`src/rtl/pong_pkg.sv`:
```
// Shared geometry, encodings and helpers for the Pong game controller.
package pong_pkg;

    localparam int unsigned SCREEN_W = 160;
    localparam int unsigned SCREEN_H = 120;
    localparam int unsigned BALL_SZ  = 4;
    localparam int unsigned PADDLE_W = 2;
    localparam int unsigned PADDLE_H = 15;

    localparam int unsigned X_W     = 8;
    localparam int unsigned Y_W     = 7;
    localparam int unsigned SCORE_W = 5;

    localparam logic [X_W-1:0] X_PADDLE      = 8'd4;
    localparam logic [X_W-1:0] X_AI          = 8'd154;
    localparam logic [X_W-1:0] X_CENTRE      = 8'd78;
    localparam logic [Y_W-1:0] Y_CENTRE      = 7'd58;
    localparam logic [Y_W-1:0] Y_PADDLE_INIT = 7'd52;
    localparam logic [Y_W-1:0] Y_PADDLE_MAX  = 7'(SCREEN_H - PADDLE_H);
    localparam logic [Y_W-1:0] Y_BALL_MAX    = 7'(SCREEN_H - BALL_SZ);
    localparam logic [X_W-1:0] X_BALL_MAX    = 8'(SCREEN_W - BALL_SZ);
    localparam logic [X_W-1:0] X_PADDLE_HIT  = 8'(32'(X_PADDLE) + PADDLE_W);
    localparam logic [X_W-1:0] X_AI_HIT      = 8'(32'(X_AI) - BALL_SZ);

    typedef enum logic [1:0] {
        ST_IDLE      = 2'd0,
        ST_SERVE     = 2'd1,
        ST_PLAY      = 2'd2,
        ST_GAME_OVER = 2'd3
    } state_e;

    // PH_BALL: ball step pending on the next edge; PH_HOLD: serve tick, nothing pending.
    typedef enum logic [1:0] {
        PH_IDLE = 2'd0,
        PH_BALL = 2'd1,
        PH_HOLD = 2'd2
    } phase_e;

    typedef struct packed {
        logic [X_W-1:0] x;
        logic [Y_W-1:0] y;
        logic           dx_pos;
        logic           dy_pos;
    } ball_t;

    function automatic logic y_overlap(input logic [Y_W-1:0] yb, input logic [Y_W-1:0] yp);
        return (9'(yb) + 9'(BALL_SZ) > 9'(yp)) && (9'(yb) < 9'(yp) + 9'(PADDLE_H));
    endfunction

endpackage

```
`src/rtl/pong_game_controller_if.sv`:
```
// Frame control inputs and sprite position/score outputs of the game controller.
interface pong_game_controller_if;
    import pong_pkg::*;

    logic                 frame_tick;
    logic                 btn_up;
    logic                 btn_down;
    logic                 start;
    logic [X_W-1:0]       x_ball;
    logic [Y_W-1:0]       y_ball;
    logic [X_W-1:0]       x_paddle;
    logic [Y_W-1:0]       y_paddle;
    logic [X_W-1:0]       x_ai;
    logic [Y_W-1:0]       y_ai;
    logic [SCORE_W-1:0]   player_score;
    logic [SCORE_W-1:0]   ai_score;
    logic                 game_over;

    modport master (
        output frame_tick, btn_up, btn_down, start,
        input  x_ball, y_ball, x_paddle, y_paddle, x_ai, y_ai,
               player_score, ai_score, game_over
    );

    modport slave (
        input  frame_tick, btn_up, btn_down, start,
        output x_ball, y_ball, x_paddle, y_paddle, x_ai, y_ai,
               player_score, ai_score, game_over
    );
endinterface

```
`src/rtl/pong_ball_physics.sv`:
```
// Combinational ball step: wall/paddle bounces, movement and point detection.
module pong_ball_physics
    import pong_pkg::*;
(
    input  ball_t          ball_i,
    input  logic [Y_W-1:0] y_paddle_i,
    input  logic [Y_W-1:0] y_ai_i,
    output ball_t          ball_o,
    output logic           point_ai_c,
    output logic           point_player_c
);

    always_comb begin
        ball_o         = ball_i;
        point_ai_c     = 1'b0;
        point_player_c = 1'b0;
        if (!ball_i.dx_pos && ball_i.x == '0) begin
            point_ai_c    = 1'b1;
            ball_o.x      = X_CENTRE;
            ball_o.y      = Y_CENTRE;
            ball_o.dx_pos = 1'b0;
            ball_o.dy_pos = ~ball_i.dy_pos;
        end else if (ball_i.dx_pos && ball_i.x == X_BALL_MAX) begin
            point_player_c = 1'b1;
            ball_o.x       = X_CENTRE;
            ball_o.y       = Y_CENTRE;
            ball_o.dx_pos  = 1'b1;
            ball_o.dy_pos  = ~ball_i.dy_pos;
        end else begin
            // A bounce reverses direction and holds that axis for this frame.
            if (!ball_i.dx_pos && ball_i.x == X_PADDLE_HIT && y_overlap(ball_i.y, y_paddle_i)) begin
                ball_o.dx_pos = 1'b1;
            end else if (ball_i.dx_pos && ball_i.x == X_AI_HIT && y_overlap(ball_i.y, y_ai_i)) begin
                ball_o.dx_pos = 1'b0;
            end else begin
                ball_o.x = ball_i.dx_pos ? ball_i.x + 8'd1 : ball_i.x - 8'd1;
            end

            if (!ball_i.dy_pos && ball_i.y == '0) begin
                ball_o.dy_pos = 1'b1;
            end else if (ball_i.dy_pos && ball_i.y == Y_BALL_MAX) begin
                ball_o.dy_pos = 1'b0;
            end else begin
                ball_o.y = ball_i.dy_pos ? ball_i.y + 7'd1 : ball_i.y - 7'd1;
            end
        end
    end

endmodule

```
`src/rtl/pong_game_controller.sv`:
```
// Per-frame Pong sequencer: paddles on the tick edge, ball step on the following edge.
module pong_game_controller
    import pong_pkg::*;
#(
    parameter int unsigned PADDLE_SPEED = 2,
    parameter int unsigned AI_SPEED     = 1,
    parameter int unsigned SERVE_FRAMES = 60,
    parameter int unsigned WIN_SCORE    = 7
) (
    input  logic                   VGA_CLK,
    input  logic                   RESET_N,
    pong_game_controller_if.slave  bus
);

    localparam int unsigned CNT_W = $clog2(SERVE_FRAMES + 1);

    state_e               state_q, state_d;
    phase_e               phase_q, phase_d;
    logic [CNT_W-1:0]     cnt_q, cnt_d;
    ball_t                ball_q, ball_d, ball_step;
    logic [Y_W-1:0]       y_paddle_q, y_paddle_d, paddle_nxt;
    logic [Y_W-1:0]       y_ai_q, y_ai_d, ai_nxt;
    logic [SCORE_W-1:0]   player_score_q, player_score_d;
    logic [SCORE_W-1:0]   ai_score_q, ai_score_d;
    logic                 game_over_q, game_over_d;
    logic                 point_ai_c, point_player_c;
    logic [8:0]           yp_ext, ya_mid, yb_mid;

    pong_ball_physics u_physics (
        .ball_i         (ball_q),
        .y_paddle_i     (y_paddle_q),
        .y_ai_i         (y_ai_q),
        .ball_o         (ball_step),
        .point_ai_c     (point_ai_c),
        .point_player_c (point_player_c)
    );

    // Candidate paddle positions for this tick, clamped to the paddle range.
    always_comb begin
        yp_ext     = 9'(y_paddle_q);
        ya_mid     = 9'(y_ai_q) + 9'(PADDLE_H / 2);
        yb_mid     = 9'(ball_q.y) + 9'(BALL_SZ / 2);
        paddle_nxt = y_paddle_q;
        ai_nxt     = y_ai_q;
        if (bus.btn_up && !bus.btn_down) begin
            paddle_nxt = (yp_ext < 9'(PADDLE_SPEED)) ? '0 : y_paddle_q - Y_W'(PADDLE_SPEED);
        end else if (bus.btn_down && !bus.btn_up) begin
            paddle_nxt = (yp_ext + 9'(PADDLE_SPEED) > 9'(Y_PADDLE_MAX)) ? Y_PADDLE_MAX
                                                                       : y_paddle_q + Y_W'(PADDLE_SPEED);
        end
        if (ya_mid < yb_mid) begin
            ai_nxt = (9'(y_ai_q) + 9'(AI_SPEED) > 9'(Y_PADDLE_MAX)) ? Y_PADDLE_MAX
                                                                   : y_ai_q + Y_W'(AI_SPEED);
        end else if (ya_mid > yb_mid) begin
            ai_nxt = (9'(y_ai_q) < 9'(AI_SPEED)) ? '0 : y_ai_q - Y_W'(AI_SPEED);
        end
    end

    always_comb begin
        state_d        = state_q;
        phase_d        = phase_q;
        cnt_d          = cnt_q;
        ball_d         = ball_q;
        y_paddle_d     = y_paddle_q;
        y_ai_d         = y_ai_q;
        player_score_d = player_score_q;
        ai_score_d     = ai_score_q;
        case (state_q)
            ST_IDLE: begin
                if (bus.start) begin
                    state_d = ST_SERVE;
                    cnt_d   = '0;
                end
            end
            ST_SERVE, ST_PLAY: begin
                if (phase_q == PH_IDLE) begin
                    if (bus.frame_tick) begin
                        y_paddle_d = paddle_nxt;
                        y_ai_d     = ai_nxt;
                        if (state_q == ST_PLAY) begin
                            phase_d = PH_BALL;
                        end else begin
                            phase_d = PH_HOLD;
                            if (cnt_q == CNT_W'(SERVE_FRAMES - 1)) begin
                                state_d = ST_PLAY;
                                cnt_d   = '0;
                            end else begin
                                cnt_d = cnt_q + CNT_W'(1);
                            end
                        end
                    end
                end else begin
                    // Second edge of the frame; a tick seen here is dropped.
                    phase_d = PH_IDLE;
                    if (phase_q == PH_BALL) begin
                        ball_d = ball_step;
                        if (point_ai_c) begin
                            ai_score_d = ai_score_q + SCORE_W'(1);
                            state_d    = (ai_score_d == SCORE_W'(WIN_SCORE)) ? ST_GAME_OVER : ST_SERVE;
                        end else if (point_player_c) begin
                            player_score_d = player_score_q + SCORE_W'(1);
                            state_d        = (player_score_d == SCORE_W'(WIN_SCORE)) ? ST_GAME_OVER : ST_SERVE;
                        end
                    end
                end
                if (state_q == ST_SERVE) begin
                    ball_d.x = X_CENTRE;
                    ball_d.y = Y_CENTRE;
                end
            end
            ST_GAME_OVER: begin
                if (bus.start) begin
                    state_d        = ST_SERVE;
                    cnt_d          = '0;
                    player_score_d = '0;
                    ai_score_d     = '0;
                    ball_d.x       = X_CENTRE;
                    ball_d.y       = Y_CENTRE;
                    ball_d.dx_pos  = 1'b1;
                end
            end
            default: state_d = ST_IDLE;
        endcase
        game_over_d = (state_d == ST_GAME_OVER);
    end

    always_ff @(posedge VGA_CLK or negedge RESET_N) begin
        if (!RESET_N) begin
            state_q        <= ST_IDLE;
            phase_q        <= PH_IDLE;
            cnt_q          <= '0;
            ball_q         <= '{x: X_CENTRE, y: Y_CENTRE, dx_pos: 1'b1, dy_pos: 1'b1};
            y_paddle_q     <= Y_PADDLE_INIT;
            y_ai_q         <= Y_PADDLE_INIT;
            player_score_q <= '0;
            ai_score_q     <= '0;
            game_over_q    <= 1'b0;
        end else begin
            state_q        <= state_d;
            phase_q        <= phase_d;
            cnt_q          <= cnt_d;
            ball_q         <= ball_d;
            y_paddle_q     <= y_paddle_d;
            y_ai_q         <= y_ai_d;
            player_score_q <= player_score_d;
            ai_score_q     <= ai_score_d;
            game_over_q    <= game_over_d;
        end
    end

    assign bus.x_ball       = ball_q.x;
    assign bus.y_ball       = ball_q.y;
    assign bus.x_paddle     = X_PADDLE;
    assign bus.y_paddle     = y_paddle_q;
    assign bus.x_ai         = X_AI;
    assign bus.y_ai         = y_ai_q;
    assign bus.player_score = player_score_q;
    assign bus.ai_score     = ai_score_q;
    assign bus.game_over    = game_over_q;

endmodule
```
`src/flat_wrapper.sv`:
```
// flat-port wrapper written by rule: the top's interface ports become plain ports
module pong_game_controller_flat import pong_pkg::*;
#(
    parameter int unsigned PADDLE_SPEED = 2,
    parameter int unsigned AI_SPEED     = 1,
    parameter int unsigned SERVE_FRAMES = 60,
    parameter int unsigned WIN_SCORE    = 7
)
  (VGA_CLK, RESET_N, bus_frame_tick, bus_btn_up, bus_btn_down, bus_start, bus_x_ball, bus_y_ball, bus_x_paddle, bus_y_paddle, bus_x_ai, bus_y_ai, bus_player_score, bus_ai_score, bus_game_over);
  pong_game_controller_if bus_i ();
  input  logic VGA_CLK;
  input  logic RESET_N;
  input wire logic [$bits(bus_i.frame_tick)-1:0] bus_frame_tick;
  input wire logic [$bits(bus_i.btn_up)-1:0] bus_btn_up;
  input wire logic [$bits(bus_i.btn_down)-1:0] bus_btn_down;
  input wire logic [$bits(bus_i.start)-1:0] bus_start;
  output wire logic [$bits(bus_i.x_ball)-1:0] bus_x_ball;
  output wire logic [$bits(bus_i.y_ball)-1:0] bus_y_ball;
  output wire logic [$bits(bus_i.x_paddle)-1:0] bus_x_paddle;
  output wire logic [$bits(bus_i.y_paddle)-1:0] bus_y_paddle;
  output wire logic [$bits(bus_i.x_ai)-1:0] bus_x_ai;
  output wire logic [$bits(bus_i.y_ai)-1:0] bus_y_ai;
  output wire logic [$bits(bus_i.player_score)-1:0] bus_player_score;
  output wire logic [$bits(bus_i.ai_score)-1:0] bus_ai_score;
  output wire logic [$bits(bus_i.game_over)-1:0] bus_game_over;
  assign bus_i.frame_tick = bus_frame_tick;
  assign bus_i.btn_up = bus_btn_up;
  assign bus_i.btn_down = bus_btn_down;
  assign bus_i.start = bus_start;
  assign bus_x_ball = bus_i.x_ball;
  assign bus_y_ball = bus_i.y_ball;
  assign bus_x_paddle = bus_i.x_paddle;
  assign bus_y_paddle = bus_i.y_paddle;
  assign bus_x_ai = bus_i.x_ai;
  assign bus_y_ai = bus_i.y_ai;
  assign bus_player_score = bus_i.player_score;
  assign bus_ai_score = bus_i.ai_score;
  assign bus_game_over = bus_i.game_over;
  pong_game_controller #(.PADDLE_SPEED(PADDLE_SPEED), .AI_SPEED(AI_SPEED), .SERVE_FRAMES(SERVE_FRAMES), .WIN_SCORE(WIN_SCORE)) u_core (.VGA_CLK(VGA_CLK), .RESET_N(RESET_N), .bus(bus_i));
endmodule
```
`config.mk`:
```
export PLATFORM = ihp-sg13g2
export DESIGN_NAME = pong_game_controller_flat
export DESIGN_NICKNAME = d
export VERILOG_FILES = /design/src/rtl/pong_pkg.sv /design/src/rtl/pong_game_controller_if.sv /design/src/rtl/pong_ball_physics.sv /design/src/rtl/pong_game_controller.sv /design/src/flat_wrapper.sv
export SDC_FILE = /design/constraint.sdc
export NUM_CORES = 1
export LEC_CHECK = 0
export ABC_CLOCK_PERIOD_IN_PS = 3180
export BUFFER_PORTS_ARGS = -buffer_cell sg13g2_buf_4
export CORE_ASPECT_RATIO = 0.5
export CORE_MARGIN = 18
export CORE_UTILIZATION = 60
export DETAILED_ROUTE_END_ITERATION = 7
export GPL_ROUTABILITY_DRIVEN = 0
export PLACE_DENSITY = 0.82
export SLEW_MARGIN = 15
export SYNTH_ARGS = -nofsm -noshare
export SYNTH_HDL_FRONTEND = slang
export SYNTH_HIERARCHICAL = 1
export SYNTH_SLANG_ARGS = --single-unit
```
`constraint.sdc`:
```
create_clock -name VGA_CLK -period 3.18 [get_ports VGA_CLK]
set_input_delay 0.318 -clock VGA_CLK [delete_from_list [all_inputs] [get_ports VGA_CLK]]
set_output_delay 0.318 -clock VGA_CLK [all_outputs]
set_load 0.005 [all_outputs]
```
# Yosys cells after proc, flatten, opt, wreduce, memory -nomap -nowiden
# Index checks and enable logic that the tools add are counted.
# word_totals
latchBits,0
reg_bits,52
mem_bits_ro,0
mem_count,0
ram_bits,0
# op_classes
muxes,58
n_div,0
eq_ne,30
shifts,0
n_mul,0
n_lt_le_gt_ge,10
bitwise_logic,2
reduce_logical,36
n_addsub,18
# ops
op,count
7-bit two-way mux,11
17-bit two-way mux,4
5-bit two-way mux,8
16-bit one-hot mux with 2 select lines,1
6-bit two-way mux,5
2-bit two-way mux,13
8-bit two-way mux,3
5-bit by 4-bit != test with 1-bit output (second input constant),4
5-bit one-hot mux with 2 select lines,2
9-bit by 7-bit greater-than comparator with 1-bit output (second input constant),2
6-bit AND reduction,3
7-bit by 2-bit adder with 8-bit output (second input constant),2
7-bit by 3-bit adder with 8-bit output (second input constant),2
7-bit by 4-bit adder with 8-bit output (second input constant),2
8-bit == test (second input constant),2
7-bit by 8-bit < comparator with 1-bit output,2
16-bit two-way mux,1
4-bit AND reduction,4
15-bit two-way mux,1
7-bit by 1-bit adder with 7-bit output (second input constant),2
7-bit by 1-bit subtractor with 7-bit output (second input constant),2
1-bit logical AND,12
2-bit != test (second input constant),6
6-bit one-hot mux with 2 select lines,1
other kinds (35),59

# Depth between registers and ports, before layout
# Gate-level depths: netlist of the first run.
# logic_depth
word_depth,12
mapped_depth,13

# Modules after synthesis
# The synthesis of the first run kept the hierarchy.
# by_module_without_submodules
mod,area_each_um2,cells_each,seq_area_each_um2,n_inst
pong_game_controller,6575.1,486,2547.4,1
pong_ball_physics,2677.8,262,0.0,1

# Worst setup path after synthesis of the first run
# OpenSTA, ideal clock, no wires.
# synth_path
path_type,register to register
from,register u_core.ball_q (netlist bit u_core/bus.x_ball[6])
to,register u_core.ai_score_q[2] (netlist: u_core/bus.ai_score[2])
setup_ps,128
required_time_ps,3052
arrival_time_ps,1622
path_stages_with_launch,12
setup_slack_ps,1430
n_path_buf,1
path_cell_list,dfrbpq_1 inv_1 or2_1 nor4_1 inv_1 nor4_1 nand3_1 mux2_1 buf_1 nor2_1 nand3_1 o21ai_1
# synth_between
elab_chain_len,5
# synth_rtl
item,line_no,rtl
start: declaration,pong_game_controller.sv:20,"ball_t ball_q, ball_d, ball_step;"
start signal: assignment,pong_game_controller.sv:132,"ball_q <= '{x: X_CENTRE, y: Y_CENTRE, dx_pos: 1'b1, dy_pos: 1'b1};"
start signal: assignment,pong_game_controller.sv:142,ball_q <= ball_d;
8-bit zero test,pong_ball_physics.sv:17,if (!ball_i.dx_pos && ball_i.x == '0) begin
1-bit logical AND,pong_ball_physics.sv:17,
1-bit two-way mux,pong_ball_physics.sv:17,
via u_core.point_ai_c,pong_game_controller.sv:26,"logic point_ai_c, point_player_c;"
2-bit by 1-bit != test with 1-bit output (no source line),-,
5-bit AND reduction (no source line),-,
end signal: assignment,pong_game_controller.sv:146,ai_score_q <= ai_score_d;
end: declaration,pong_game_controller.sv:24,"logic [SCORE_W-1:0] ai_score_q, ai_score_d;"
# The timed path passes the listed nets, and every way through them passes these cells.
# A chain may end at the register's enable or synchronous reset.

# Worst setup path after layout of the first run
# layout_path
from,register u_core.ball_q (netlist bit u_core/bus.x_ball[5])
to,register u_core.ai_score_q[2] (netlist: u_core/bus.ai_score[2])
# Same word-level chain as after synthesis.

==> results of run 1 <==
-- per-stage QoR --
step	util [%]	power [mW]	setup slack (ps)
after global routing	67.6	3.13	862
after global placement	66.0	2.50	1090
final	67.6	2.92	1070
after floorplan	-	2.24	1430
after CTS	67.6	2.92	1070
after detailed placement	66.0	2.53	1070
-- worst max-delay path by stage --
stage,to,slack (ps),from,cells after the start
after detailed placement,u_core/bus.ai_score[2],1070,u_core/bus.x_ball[6],10
after CTS,u_core/bus.ai_score[2],1070,u_core/bus.x_ball[6],10
final,u_core/bus.ai_score[2],1070,u_core/bus.x_ball[5],9
after floorplan,u_core/bus.ai_score[2],1430,u_core/bus.x_ball[6],11
after global placement,u_core/bus.player_score[0],1090,u_core/bus.x_ball[6],10
after global routing,u_core/bus.ai_score[2],860,u_core/bus.x_ball[6],10
-- flip-flops by register name, indices dropped and copies added (netlist names), 2 cells and up --
register                 cells
u_core/bus.ai_score          5
u_core/bus.y_ball            7
u_core/bus.x_ball            8
u_core/bus.y_ai              7
u_core/ball_q                2
u_core/bus.player_score      5
u_core/bus.y_paddle          7
u_core/state_q               2
u_core/phase_q               2
u_core/cnt_q                 6
-- power by group through the flow --
stage | Combinational, mW | Sequential [mW] | Clock (mW)
floorplan | 1.02 | 1.22 | 0
CTS | 1.29 | 1.24 | 0.390
global route | 1.45 | 1.26 | 0.416
detailed placement | 1.28 | 1.25 | 0
global placement | 1.25 | 1.24 | 0
finish | 1.30 | 1.24 | 0.386
-- routing by layer --
layer / routed length (um) / part of all wire, % / vias to the layer above / global-route usage, %
Metal1: - / - / 2696 / -
Metal2: 9230 / 51 / 2379 / 22.5
Metal3: 8310 / 46 / 168 / 15.2
Metal4: 602 / 3.3 / 2 / 0
Metal5: 36 / 0.20 / - / 0
-- cell usage after synthesis, types with 13 or more instances --
cell	instances
and2_1	17
nor2_1	62
nor4_1	13
buf_1	58
xnor2_1	24
o21ai_1	104
nor2b_1	21
a21oi_1	60
inv_1	57
a221oi_1	14
nand3_1	35
a22oi_1	16
nor3_1	17
nand2_1	58
nand4_1	22
dfrbpq_1	52
nand2b_1	20
-- worst max-delay path: stages (launching register included) --
cell and delay [ps]:
dfrbpq_1 230, or2_1 150, nor4_1 240, inv_1 70, nor4_1 470, nand3_1 180
mux2_1 230, nor2_1 190, nand3_1 130, o21ai_1 90
-- cell families (layout without fill, tap and decap cells) --
group	after synthesis	after routing	synth area share [%]
flip-flops	52	52	27.5
AND/OR/NAND/NOR	312	312	30.8
XOR/XNOR	30	30	4.71
buffers and inverters	138	185	13.2
other	2	16	0.157
multiplexers	10	10	2.02
AO/OA/AOI/OAI	204	204	21.6
-- cell type report --
cell class	count	area, um2	area share, %
timing repair buffer	112	1140	11.6
tie	16	116	1.18
clock buffer	9	212	2.16
multi-input combinational	556	5470	55.5
inverter	60	347	3.52
sequential	52	2550	25.9
clock inverter	4	21.8	0.221
==> results.tsv, run 1 <==
stage	metric	value	unit
clock_tree	clock_latency	180	ps
placed_design	placed_area	9620	um2
timing	whs	282	ps
power	seqPwrFrac	42.4	%
die	core	14600	um2
global_route	grt_usage	9.23	%
placed_design	hpwl	14400	um
route	drt_iter0_drc	289	
power	pwr-share-clk	13.2	%
route	route.final.wire_length	18200	um
final_layout	n_fill_cell	784	
clock_tree	htree_levels	3	
timing	finalSetupViolations	0	
placed_design	dp_cells	796	
final_layout	layout.nets	813	
logic_synthesis	syn_avg_cell_area	12.4	um2
die	die_w	212	um
logic_synthesis	syn_inst	748	
timing	slew_violations	0	
timing	skew	4.25	ps
logic_synthesis	syn_area	9250	um2
power	leakage	339	nW
route	dr.pass1.iters	4	
final_layout	layout-drive-gt1-share	9.39	%
global_route	first_global_vias	5025	
power	ir_worst_vdd	4.56	mV
clock_tree	post-cts-setup-buffers	0	
power	p_per_area	297	nW/um2
route	drcViolationCount	0	
clock_tree	postCtsResizedCells	0	
die	initial_core_util	63.5	%
route	via_per_inst	6.48	
clock_tree	cts_tree	built	
timing	finalCriticalPeriod	2110	ps
timing	slew-limit-headroom	77.7	%
die	ioPinCount	62	
global_route	antenna_found_initial	0	
global_route	grt-ovfl-total	0	
clock_tree	clk_path_buf_depth	2	
power	power.internal	1.88	mW
hold_path	hold_path_class	reg2reg	
power	power_switching_share	35.7	%
final_layout	syn2layout_area_growth	6.45	%
logic_synthesis	synth.area.top_cells	dfrbpq_1, o21ai_1, a21oi_1, nor2_1, buf_1	
power	p_sw	1.04	mW
logic_synthesis	yosysWarningCount	5	
critical_path	ff2ff_path_depth	9	
logic_synthesis	synth_cell_type_count	45	
die	fp-row-count	22	
critical_path	critical_path_required	3230	ps
hold_path	worstHoldStart	u_core/ball_q[0]	
timing	hold_viol	0	
logic_synthesis	synth_area_leader_cell	dfrbpq_1	
critical_path	path_class	reg2reg	
final_layout	final_cell_mix	o21ai_1, buf_1, nor2_1	
final_layout	instances_no_fill	809	
critical_path	crit_arrival	2160	ps
timing	drv_fanout	0	
timing	tightestPinTransition	558	ps
route	via_count	5245	
logic_synthesis	synth_flop_cell	dfrbpq_1	
run_status	outcome	complete, no violations	
final_layout	num_antenna_cells	0	
route	wl_per_cell	22.5	um
final_layout	design_area	9850	um2
logic_synthesis	synth_top_cell_area_share	27.5	%
global_route	grt_max_degree	9	
power	p_comb_share	44.4	%
timing	finalSetupTns	0	ps
global_route	grt_first_pass_wirelength	29600	um
die	n_tap_cell	0	
timing	period_share	66.4	%
hold_path	worstHoldPathCells	2	
critical_path	timing.rr.start	u_core/bus.x_ball[5]	
clock_tree	hold_buffers	0	
logic_synthesis	ys_seq_area_share	27.5	%
route	antenna_left	0	
die	chipHeight	124	um
timing	fmax	473	MHz
flow_run	cap_violations	0	
clock_tree	cts_root_buf	buf_8	
die	dieArea	26200	um2
final_layout	layout_commonest_cell	o21ai_1	
placed_design	io_buffers	45	
critical_path	start_kind	flip-flop	
clock_tree	clk_transition_reported_paths	30	ps
clock_tree	cts_sinks	52	
critical_path	rrSetupSlack	1070	ps
clock_tree	cts_buffers	9	
critical_path	worstReg2RegEnd	u_core/bus.ai_score[2]	
critical_path	path_max_fanout	7	
timing	rsz0062_at_grt	no	
hold_path	whs_endpoint	u_core/ball_q[0]	
critical_path	cp-end-kind	flip-flop	
logic_synthesis	ys_ff_latch	52	
No activity file was read; power rests on OpenSTA's default activity.
==> inputs of run 2 (changes only) <==
Settings changed: ABC_CLOCK_PERIOD_IN_PS 3180 to 2100.
Clock period 3.18 ns to 2.1 ns, I/O delays scaled along.
==> results.tsv, run 2 (synthesis gave the netlist of run 1 again) <==
stage	metric	value	unit	change
die	initial_core_util	63.5	%	unchanged
timing	slew-limit-headroom	86.3	%	was 77.7%
global_route	antenna_found_initial	0		unchanged
power	seqPwrFrac	42.5	%	was 42.4%
timing	period_share	92.0	%	was 66.4%
clock_tree	clock_latency	180	ps	about the same
clock_tree	htree_levels	3		unchanged
die	chipHeight	124	um	unchanged
clock_tree	cts_root_buf	buf_8		unchanged
power	leakage	339	nW	about the same
placed_design	placed_area	9690	um2	was 9620 um2
placed_design	io_buffers	45		unchanged
die	dieArea	26200	um2	unchanged
final_layout	num_antenna_cells	0		unchanged
global_route	grt_usage	9.21	%	was 9.23%
critical_path	crit_arrival	1970	ps	was 2160 ps
die	core	14600	um2	unchanged
power	power_switching_share	35.5	%	was 35.7%
power	p_sw	1.57	mW	was 1.04 mW
timing	slew_violations	0		unchanged
clock_tree	cts_buffers	9		unchanged
global_route	grt-ovfl-total	0		unchanged
final_layout	final_cell_mix	o21ai_1, buf_1, nor2_1		unchanged
power	pwr-share-clk	13.1	%	was 13.2%
timing	hold_viol	0		unchanged
die	die_w	212	um	unchanged
final_layout	syn2layout_area_growth	7.24	%	was 6.45%
power	p_per_area	446	nW/um2	was 297 nW/um2
final_layout	layout_commonest_cell	o21ai_1		unchanged
power	p_total	4.42	mW	was 2.92 mW
critical_path	rrSetupSlack	170	ps	was 1070 ps
route	route.final.wire_length	18100	um	was 18200 um
critical_path	path_max_fanout	8		was 7
critical_path	worstReg2RegEnd	u_core/ball_q[1]		was u_core/bus.ai_score[2]
flow_run	cap_violations	0		unchanged
global_route	grt_max_degree	9		unchanged
clock_tree	hold_buffers	0		unchanged
clock_tree	clk_transition_reported_paths	30	ps	about the same
route	drt_iter0_drc	285		was 289
hold_path	whs_endpoint	u_core/cnt_q[1]		was u_core/ball_q[0]
hold_path	worstHoldStart	bus_start		was u_core/ball_q[0]
route	wl_per_cell	22.1	um	was 22.5 um
critical_path	timing.rr.start	u_core/bus.y_ai[1]		was u_core/bus.x_ball[5]
global_route	first_global_vias	5080		was 5025
critical_path	start_kind	flip-flop		unchanged
timing	finalSetupTns	0	ps	unchanged
timing	finalCriticalPeriod	1930	ps	was 2110 ps
timing	rsz0062_at_grt	no		unchanged
route	via_count	5235		was 5245
timing	skew	3.47	ps	was 4.25 ps
route	drcViolationCount	0		unchanged
route	antenna_left	0		unchanged
final_layout	largest_reg_flops	8		unchanged
critical_path	cp-end-kind	flip-flop		unchanged
power	power.internal	2.85	mW	was 1.88 mW
clock_tree	cts_tree	built		unchanged
final_layout	layout-drive-gt1-share	9.78	%	was 9.39%
die	n_tap_cell	0		unchanged
global_route	grt_first_pass_wirelength	29600	um	about the same
timing	drv_fanout	0		unchanged
run_status	outcome	complete, no violations		unchanged
hold_path	hold_path_class	in2reg		was reg2reg
critical_path	ff2ff_path_depth	12		was 9
route	via_per_inst	6.40		was 6.48
timing	tightestPinTransition	345	ps	was 558 ps
critical_path	path_class	reg2reg		unchanged
die	ioPinCount	62		unchanged
timing	finalSetupViolations	0		unchanged
placed_design	hpwl	14100	um	was 14400 um
die	fp-row-count	22		unchanged
clock_tree	clk_path_buf_depth	2		unchanged
timing	fmax	518	MHz	was 473 MHz
route	dr.pass1.iters	4		unchanged
hold_path	worstHoldPathCells	2		unchanged
power	ir_worst_vdd	5.02	mV	was 4.56 mV
final_layout	layout.nets	822		was 813
power	p_comb_share	44.4	%	about the same
critical_path	critical_path_required	2140	ps	was 3230 ps
clock_tree	cts_sinks	52		unchanged
final_layout	design_area	9920	um2	was 9850 um2
[run 2: cell types whose count changed in the layout (fill, tap and decap cells not counted), sizes merged]
cell / before / now
buf: 121 / 130
[run 2: how the worst max path moves through the flow]
| stage | start | end | cells after the start |
|---|---|---|---|
| after floorplan | u_core/bus.x_ball[6] | u_core/bus.ai_score[2] | 11 |
| after global placement | u_core/bus.y_ai[1] | u_core/ball_q[1] | 12 |
| after detailed placement | u_core/bus.y_ai[1] | u_core/bus.y_ai[1] | 12 |
| after CTS | u_core/bus.y_ai[0] | u_core/bus.y_ai[1] | 11 |
| after global routing | u_core/bus.y_ai[1] | u_core/ball_q[1] | 12 |
| final | u_core/bus.y_ai[1] | u_core/ball_q[1] | 12 |
[run 2: final cells by class]
cell class / count / area (um2)
clock buffers: 9 / 212
fillers: 772 / 4650
inverters: 60 / 347
repair buffers: 121 / 1210
flip-flops and latches: 52 / 2550
clock inverters: 4 / 21.8
tie cells: 16 / 116
multi-input cells: 556 / 5470
[run 2: metrics by stage]
stage / hold slack [ps] / worst slack, ps / utilization (%) / std cells
after floorplan: 262 / 350 / - / 762
after global placement: 270 / 323 / 66.5 / 805
after detailed placement: 273 / 211 / 66.5 / 805
after CTS: 185 / 199 / 68.1 / 818
after global routing: 184 / 4.20 / 68.1 / 818
final: 199 / 168 / 68.1 / 818
[run 2: routing by layer]
metal | GRT usage, % | wire (um)
Metal2 | 22.1 | 8870
Metal3 | 15.4 | 8350
Metal4 | 0.153 | 867
Metal5 | 0 | 12
[run 2: power by group through the flow]
stage | registers (mW) | logic, mW | clock network (mW)
after detailed placement | 1.89 | 1.94 | 0
after CTS | 1.88 | 1.94 | 0.590
final | 1.88 | 1.97 | 0.579
after floorplan | 1.85 | 1.54 | 0
after global routing | 1.91 | 2.19 | 0.629
after global placement | 1.88 | 1.89 | 0
[run 2: critical path: stages (launching register included)]
cell and delay, ps:
dfrbpq_1 250, buf_1 160, buf_1 180, inv_1 90
nor4_1 200, a221oi_1 130, o21ai_1 70, nand3_1 110
a221oi_1 220, o21ai_1 120, a21oi_1 80, a21oi_1 50
a221oi_1 130
[run 2: timing repair]
action,4_1_cts,5_1_grt
setup endpoints to repair,0,2
resized for setup,0,2
setup buffers,0,0
